[config.mk]
export PLATFORM = asap7
export DESIGN_NAME = reg_writeback
export DESIGN_NICKNAME = d
export VERILOG_FILES = /design/src/rtl/reg_writeback.sv
export SDC_FILE = /design/constraint.sdc
export NUM_CORES = 1
export LEC_CHECK = 0
export BUFFER_PORTS_ARGS = -buffer_cell BUFx2_ASAP7_75t_R
export CAP_MARGIN = 10
export CORE_MARGIN = 2.5
export CORE_UTILIZATION = 50
export CORNER = WC
export CTS_CLUSTER_DIAMETER = 20
export DETAILED_ROUTE_END_ITERATION = 12
export GPL_ROUTABILITY_DRIVEN = 0
export HOLD_SLACK_MARGIN = 3.0
export PLACE_DENSITY_LB_ADDON = 0.05
export SETUP_SLACK_MARGIN = 30.0
export SLEW_MARGIN = 20
export SYNTH_ARGS = -nofsm -noshare
export SYNTH_HDL_FRONTEND = slang
export SYNTH_SLANG_ARGS = --single-unit
[constraint.sdc]
# times in ps, capacitances in fF
create_clock -name clk -period 1350 [get_ports clk]
set_clock_uncertainty 15 [all_clocks]
set_input_delay 337.5 -clock clk [delete_from_list [all_inputs] [get_ports clk]]
set_output_delay 337.5 -clock clk [all_outputs]
set_load 3 [all_outputs]
[src/rtl/reg_writeback.sv]
// Write-back sequencer: extends loads, queues ALU/load results, drains one write per cycle.
// Latency: accepted at edge N, strobed at N+1 at the earliest. Readies come only from the registered count; rdy_in=0 freezes the block.
module reg_writeback #(
  parameter int LEN   = 32,
  parameter int DEPTH = 4
) (
  input  logic           clk,
  input  logic           rst,
  input  logic           rdy_in,
  input  logic           alu_valid,
  input  logic [4:0]     alu_rd,
  input  logic [LEN-1:0] alu_data,
  output logic           alu_ready,
  input  logic           mem_valid,
  input  logic [4:0]     mem_rd,
  input  logic [2:0]     mem_funct3,
  input  logic [1:0]     mem_offset,
  input  logic [LEN-1:0] mem_word,
  output logic           mem_ready,
  input  logic [4:0]     rs1,
  input  logic [4:0]     rs2,
  output logic           rs1_busy,
  output logic           rs2_busy,
  output logic           wb_flag,
  output logic [4:0]     rd,
  output logic [LEN-1:0] data
);

  localparam int AW = $clog2(DEPTH);
  localparam int CW = AW + 1;

  logic [CW-1:0]  count_q, count_d;
  logic [AW-1:0]  head_q, head_d, tail_q, tail_d;
  logic [4:0]     ent_rd_q  [DEPTH];
  logic [4:0]     ent_rd_d  [DEPTH];
  logic [LEN-1:0] ent_dat_q [DEPTH];
  logic [LEN-1:0] ent_dat_d [DEPTH];
  logic           wb_flag_q, wb_flag_d;
  logic [4:0]     rd_q, rd_d;
  logic [LEN-1:0] data_q, data_d;

  logic           mem_push, alu_push, pop;
  logic [7:0]     byte_sel;
  logic [15:0]    half_sel;
  logic [LEN-1:0] load_dat;
  logic [AW-1:0]  wr_ptr;
  logic [AW-1:0]  slot_off;
  logic           rs1_hit, rs2_hit;

  // Worst case (both accepted, no pop) still fits because alu needs one more free slot than mem.
  assign mem_ready = rdy_in && (count_q <= CW'(DEPTH - 1));
  assign alu_ready = rdy_in && (count_q <= CW'(DEPTH - 2));

  assign mem_push = mem_valid && mem_ready && (mem_rd != 5'd0);
  assign alu_push = alu_valid && alu_ready && (alu_rd != 5'd0);
  assign pop      = rdy_in && (count_q != '0);

  always_comb begin
    byte_sel = mem_word[8*mem_offset +: 8];
    half_sel = mem_word[16*mem_offset[1] +: 16];
    case (mem_funct3)
      3'b000:  load_dat = {{(LEN-8){byte_sel[7]}}, byte_sel};
      3'b001:  load_dat = {{(LEN-16){half_sel[15]}}, half_sel};
      3'b100:  load_dat = {{(LEN-8){1'b0}}, byte_sel};
      3'b101:  load_dat = {{(LEN-16){1'b0}}, half_sel};
      default: load_dat = mem_word;
    endcase
  end

  // The load is the older instruction, so it takes the tail slot before the ALU result.
  always_comb begin
    ent_rd_d  = ent_rd_q;
    ent_dat_d = ent_dat_q;
    wr_ptr    = tail_q;
    if (mem_push) begin
      ent_rd_d[wr_ptr]  = mem_rd;
      ent_dat_d[wr_ptr] = load_dat;
      wr_ptr            = wr_ptr + AW'(1);
    end
    if (alu_push) begin
      ent_rd_d[wr_ptr]  = alu_rd;
      ent_dat_d[wr_ptr] = alu_data;
      wr_ptr            = wr_ptr + AW'(1);
    end
    tail_d = wr_ptr;

    head_d    = head_q;
    wb_flag_d = 1'b0;
    rd_d      = rd_q;
    data_d    = data_q;
    if (pop) begin
      wb_flag_d = 1'b1;
      rd_d      = ent_rd_q[head_q];
      data_d    = ent_dat_q[head_q];
      head_d    = head_q + AW'(1);
    end
    count_d = count_q + CW'(mem_push) + CW'(alu_push) - CW'(pop);
  end

  // A slot is live when its distance from head is below count; the write just strobed is still in flight.
  always_comb begin
    rs1_hit  = wb_flag_q && (rd_q == rs1);
    rs2_hit  = wb_flag_q && (rd_q == rs2);
    slot_off = '0;
    for (int i = 0; i < DEPTH; i++) begin
      slot_off = AW'(i) - head_q;
      if ({1'b0, slot_off} < count_q) begin
        if (ent_rd_q[i] == rs1) rs1_hit = 1'b1;
        if (ent_rd_q[i] == rs2) rs2_hit = 1'b1;
      end
    end
    rs1_busy = (rs1 != 5'd0) && rs1_hit;
    rs2_busy = (rs2 != 5'd0) && rs2_hit;
  end

  always_ff @(posedge clk or negedge rst) begin
    if (!rst) begin
      count_q   <= '0;
      head_q    <= '0;
      tail_q    <= '0;
      wb_flag_q <= 1'b0;
      rd_q      <= '0;
      data_q    <= '0;
      for (int i = 0; i < DEPTH; i++) begin
        ent_rd_q[i]  <= '0;
        ent_dat_q[i] <= '0;
      end
    end else begin
      count_q   <= count_d;
      head_q    <= head_d;
      tail_q    <= tail_d;
      wb_flag_q <= wb_flag_d;
      rd_q      <= rd_d;
      data_q    <= data_d;
      ent_rd_q  <= ent_rd_d;
      ent_dat_q <= ent_dat_d;
    end
  end

  assign wb_flag = wb_flag_q;
  assign rd      = rd_q;
  assign data    = data_q;

endmodule

==> results of run 1 <==
## flip-flops by register name, summed over array words and instances (netlist names)
signal     count
ent_dat_q    128
data          32
ent_rd_q      20
rd             5
count_q        3
head_q         2
tail_q         2
wb_flag        1
## placed cells by master, fill, tap and decap left out, drive strengths merged, types with 7 or more instances in the layout
master and n:
AO22 35, OA211 82, AND4 8, OR2 10
OA22 14, TIEHI 193, XNOR2 37, OR3 54
NOR2 51, OR5 10, BUF 183, NAND2 78
OA21 42, AOI21 7, DFFASRHQN 193, AO222 20
AND3 9, AO221 111, AND2 85, AO21 33
XOR2 15, INV 160
## kinds of logic (layout without fill, tap and decap cells)
logic type	count (synthesis)	after routing	synth area share [%]
other	1	193	0.0254
AO/OA/AOI/OAI	359	359	26.9
buffers and inverters	265	344	9.11
adder cells (fa/ha/maj)	5	5	0.466
flip-flops	193	193	42.5
AND/OR/NAND/NOR	311	311	16.2
XOR/XNOR	52	52	4.84
## power by group through the flow
stage,logic (µW),registers [µW],clock network [µW]
after floorplan,312,262,0
after global placement,355,272,0
after detailed placement,357,272,0
after CTS,359,269,106
after global routing,380,271,111
final,362,267,106
## per-layer routing
metal / GRT usage (%) / vias up / routed length (µm)
M7: 0 / - / 0
M6: 0 / 0 / 0
M5: 2.24 / 4 / 135
M4: 3.74 / 107 / 663
M3: 19.3 / 1081 / 2210
M2: 23.3 / 7430 / 1680
M1: - / 4536 / -
## through the flow
step	instances	setup WS (ps)	hold slack (ps)
2_1_floorplan	1378	406	72.0
3_3_place_gp	1553	366	76.0
3_5_place_dp	1556	363	76.5
4_1_cts	1587	300	76.3
5_1_grt	1591	355	79.2
6_report	1591	364	76.4
## final cells by class
cell class	instances	share of cell area [%]
well taps	134	2.02
clock buffers	25	2.42
tie cells	193	4.37
flip-flops and latches	193	37.9
repair buffers	158	6.31
multi-input cells	727	43.1
inverters	155	3.55
clock inverters	6	0.362
## critical path, stage by stage
cell,delay (ps)
BUFx2,40
XNOR2x2,61
OR5x1,77
AOI21x1,21
OR4x1,31
OA21x2,30
BUFx2,34
## worst max-delay path by stage
stage,start,end,cells past startpoint
finish,rs1[3],rs1_busy,7
global route,rs1[3],rs1_busy,7
CTS,head_q[1],rs1_busy,7
detailed placement,rs1[3],rs1_busy,7
global placement,rs1[4],rs1_busy,7
floorplan,rs1[4],rs1_busy,6
==> impl_metrics.yaml, run 1 <==
routing:
  vias: 13200
  drtPass1Iterations: 4
  wire_per_inst_um: 2.95
  viasPerCell: 8.27
  ant_nets: 0
  drt_iter0_drc: 581
  routed_wirelength_mm: 4.69
  drc_errors: 0
floorplan:
  die_area_um2: 555
  dieHeight_um: 23.6
  core_area_um2: 334
  die_w_um: 23.6
  rows: 67
  io_pins: 136
  initial_core_util_pct: 51.6
cts:
  clockRootBuffer: "BUFx4"
  cts_setup_buffers: 0
  cts.sinks: 193
  clockBufferDepth: 2
  cts.htree.levels: 4
  cts_hold_buf: 0
  cts_tree: "done"
  cts-buffers-inserted: 17
  cts_resized: 0
  clk_pin_slew_ps: 26
  insertion_delay_ps: 130
power:
  p_sw_uw: 262
  irDropWorstVdd_mv: 1.24
  sequentialPowerShare_pct: 36.4
  leakage_uw: 1.70
  p_per_area_mw_per_mm2: 3800
  total_power_uw: 735
  power.internal_uw: 472
  swShare_pct: 35.6
  p_clk_share_pct: 14.4
  combPwrFrac_pct: 49.2
finish:
  syn2layout_area_growth_pct: 12.2
  multiInputGateArea_um2: 83.4
  antenna_cells: 0
  layout-drive-gt1-share_pct: 34.7
  postLayoutCellArea_um2: 193
  utilization_pct: 57.9
  seq_area_um2: 73.2
  fin_nets: 1541
  n_fill_cell: 1853
synth:
  yosys.area.top_type: "DFFASRHQNx1"
  yosys.area.top_type_share_pct: 42.5
  async_reset_ff_share_pct: 100
  yosysWarnings: 1
  yosysUniqueCellTypes: 40
  synthTopCellsByCount: "DFFASRHQNx1 (193), INVx1 (155), AO221x1 (111)"
  synth_seq_cells: 193
  yosysSeqAreaShare_pct: 42.5
  synth_area_leaders: "DFFASRHQNx1 (42%), AO221x1 (9.4%), OA211x2 (5.6%), AND2x2 (4.3%), NAND2x1 (4.0%)"
  syn-cell-area_um2: 172
  synth-main-ff-cell: "DFFASRHQNx1"
  yosysMostFrequentCell: "DFFASRHQNx1"
  postSynthCellCount: 1186
  syn_avg_cell_area_um2: 0.145
sta:
  max_freq_ghz: 1.01
  maxSlewHeadroom_pct: 24.4
  rsz0062_at_grt: "no"
  min_period_ps: 986
  tns_ps: 0
  slew_viol_final: 0
  fin_crit_sh_pct: 73.0
  final-setup-viol-count: 0
  hold_violations: 0
  worst_pin_slew_ps: 242
setup_path:
  end_kind: "primary output"
  crit_fanout: 6
  worstPathRequired_ps: 998
  arrival_ps: 633
  rrSetupSlack_ps: 585
  crit_type: "input pin to primary output"
  cp-start-kind: "input pin"
  r2r-start: "count_q[2]"
  r2r_cells: 6
  worstReg2RegEnd: "ent_dat_q[122]"
placed_design:
  hpwl_mm: 3.14
  place_area_um2: 187
  port_buffers: 135
global_route:
  gr-total-overflow: 0
  grt.total_usage_pct: 9.94
  grt_first_pass_wirelength_mm: 6.92
  grt_pass1_vias: 11400
  grt_max_degree: 85
min_path:
  hold_path_end: "ent_dat_q[47]"
  whs_path_depth: 1
  min_from: "ent_dat_q[47]"
  hold_path.class: "flip-flop to flip-flop"
job:
  maxCapViolCount: 0
run_status:
  status: "completed"
Power figures use the tool's default switching activity.
==> run 2: changes to the inputs <==
ABC_AREA = 1   (was default)
clock period = 975 ps   (was 1350 ps; I/O delays follow)
==> impl_metrics.yaml, run 2 <==
routing:
  top_layer: "M5"
  vias: 14700
  wl_m3_mm: 2.54
  routed_wirelength_mm: 5.15
  ant_nets: 0
  drtPass1Iterations: 4
  wl_m2_mm: 1.92
  wire_per_inst_um: 2.54
  viasPerCell: 7.25
  drt_iter0_drc: 179
  drc_errors: 0
  wl_m4_um: 518
cts:
  cts-buffers-inserted: 17
  cts_setup_buffers: 0
  insertion_delay_ps: 133
  clockBufferDepth: 2
  cts.htree.levels: 4
  cts_hold_buf: 0
  cts.sinks: 193
  clockRootBuffer: "BUFx4"
  cts_resized: 0
  clk_pin_slew_ps: 27
  cts_tree: "done"
finish:
  layout_common_cells: "NAND2x1 (327), AOI21x1 (260), INVx1 (221), DFFASRHQNx1 (193), TIEHIx1 (193)"
  top_register: "ent_dat_q"
  n_fill_cell: 2321
  fin_nets: 1966
  antenna_cells: 0
  mostFrequentLayoutCell: "NAND2x1"
  layout-drive-gt1-share_pct: 16.9
  syn2layout_area_growth_pct: 10.6
  utilization_pct: 56.2
  multiInputGateArea_um2: 110
  largest_register_ffs: 128
  seq_area_um2: 73.2
floorplan:
  die_area_um2: 636
  initial_core_util_pct: 50.8
  io_pins: 136
  rows: 74
  die_w_um: 25.2
  core_area_um2: 402
  dieHeight_um: 25.2
synth:
  yosysUniqueCellTypes: 32
  synth_seq_cells: 193
  yosysSeqAreaShare_pct: 35.8
  yosys.area.top_type_share_pct: 35.8
  synth-main-ff-cell: "DFFASRHQNx1"
  synthTopCellsByCount: "NAND2x1 (327), AOI21x1 (260), INVx1 (224)"
  async_reset_ff_share_pct: 100
  syn_avg_cell_area_um2: 0.128
  yosysWarnings: 1
  yosysMostFrequentCell: "NAND2x1"
  postSynthCellCount: 1595
  yosys.area.top_type: "DFFASRHQNx1"
  syn-cell-area_um2: 204
  synth_area_leaders: "DFFASRHQNx1 (36%), AOI21x1 (15%), NAND2x1 (14%), AO21x1 (8.2%), INVx1 (4.8%)"
setup_path:
  critPathMostFrequentCell: "AOI21x1"
  cp_num_buf_inv: 2
  slowest_delay_ps: 101
  crit_fanout: 40
  worstPathRequired_ps: 716
  end_kind: "primary output"
  arrival_ps: 559
  crit_type: "flip-flop to primary output"
  crit_path_top_delay_cell: "DFFASRHQNx1"
  cp_top_family: "buffers and inverters"
  cp-start-kind: "flip-flop"
  path_cells: "BUFx3, XOR2x2, OA21x2, NOR3x1, AOI21x1, AOI21x1, BUFx2"
placed_design:
  hpwl_mm: 3.50
  port_buffers: 135
  pre_cts_ws_ps: 193
sta:
  tns_ps: 0
  maxSlewHeadroom_pct: 25.7
  slew_viol_final: 0
  max_freq_ghz: 1.22
  rsz0062_at_grt: "no"
  worst_pin_slew_ps: 238
  final-setup-viol-count: 0
  fin_ws_ps: 158
  min_period_ps: 817
  fin_crit_sh_pct: 83.8
  hold_violations: 0
power:
  total_power_uw: 1050
  p_per_area_mw_per_mm2: 4630
  irDropWorstVdd_mv: 2.35
  leakage_uw: 2.08
global_route:
  grt.total_usage_pct: 9.69
  grt_first_pass_wirelength_mm: 7.78
  gr-total-overflow: 0
  grt_pass1_vias: 13200
  grt_max_degree: 76
min_path:
  hold_path.class: "flip-flop to flip-flop"
job:
  maxCapViolCount: 0
run_status:
  status: "completed"
[run 2: cell types whose count changed after synthesis, moves of 35 or more]
cell,change
AOI21x1,+253
NAND2x1,+249
AO21x1,+158
AO221x1,-111
OA211x2,-82
AND2x2,-80
INVx1,+69
OAI21x1,+57
OR3x1,-49
OA21x2,-38
AO22x1,-35
[run 2: kinds of logic (layout without fill, tap and decap cells)]
family / count (synthesis) / in the layout / synth area share [%]
compound gates: 524 / 524 / 27.3
xor+xnor: 55 / 55 / 4.32
fa+ha+maj: 3 / 3 / 0.264
buf+inv: 334 / 430 / 10.2
flops: 193 / 193 / 35.8
other cells: 1 / 193 / 0.0214
simple gates: 485 / 485 / 22.1
[run 2: worst paths after layout]
| path | start | to | slack [ps] | depth (start not counted) |
|---|---|---|---|---|
| min | data[22] | data[22] | 66 | 1 |
| max reg2reg | count_q[1] | data[31] | 332 | 7 |
| max | head_q[1] | rs2_busy | 158 | 7 |
| min reg2reg | data[22] | data[22] | 66 | 1 |
| max in group asynchronous | rst | ent_dat_q[115] | 602 | 4 |
| min in group asynchronous | rst | wb_flag | 96 | 1 |
[run 2: stage by stage]
step           cells  hold slack, ps  instance area [µm²]
2_1_floorplan   1787            64.1                  213
3_3_place_gp    1993            66.7                  219
3_5_place_dp    1993            67.4                  219
4_1_cts         2025            67.3                  224
5_1_grt         2031            69.1                  226
6_report        2031            66.1                  226
[run 2: report_power, final]
part / switching (µW) / leakage (µW) / internal (µW) / total [µW]
clock: 73.7 / 0.0982 / 69.3 / 143
combinational: 302 / 1.55 / 239 / 543
sequential: 63.7 / 0.430 / 297 / 361
[run 2: layout make-up]
cell class	instances	share of cell area, %
clock buffers	19	1.67
clock inverters	13	0.729
inverters	225	4.39
multi-input cells	1067	48.8
flip-flops and latches	193	32.4
well taps	148	1.91
tie cells	193	3.74
repair buffers	173	6.39
[run 2: per-layer routing]
metal,vias up,track usage [%]
M1,5384,-
M2,8414,22.1
M3,807,19.5
M4,113,2.93
M5,0,2.64
M6,0,0
M7,-,0
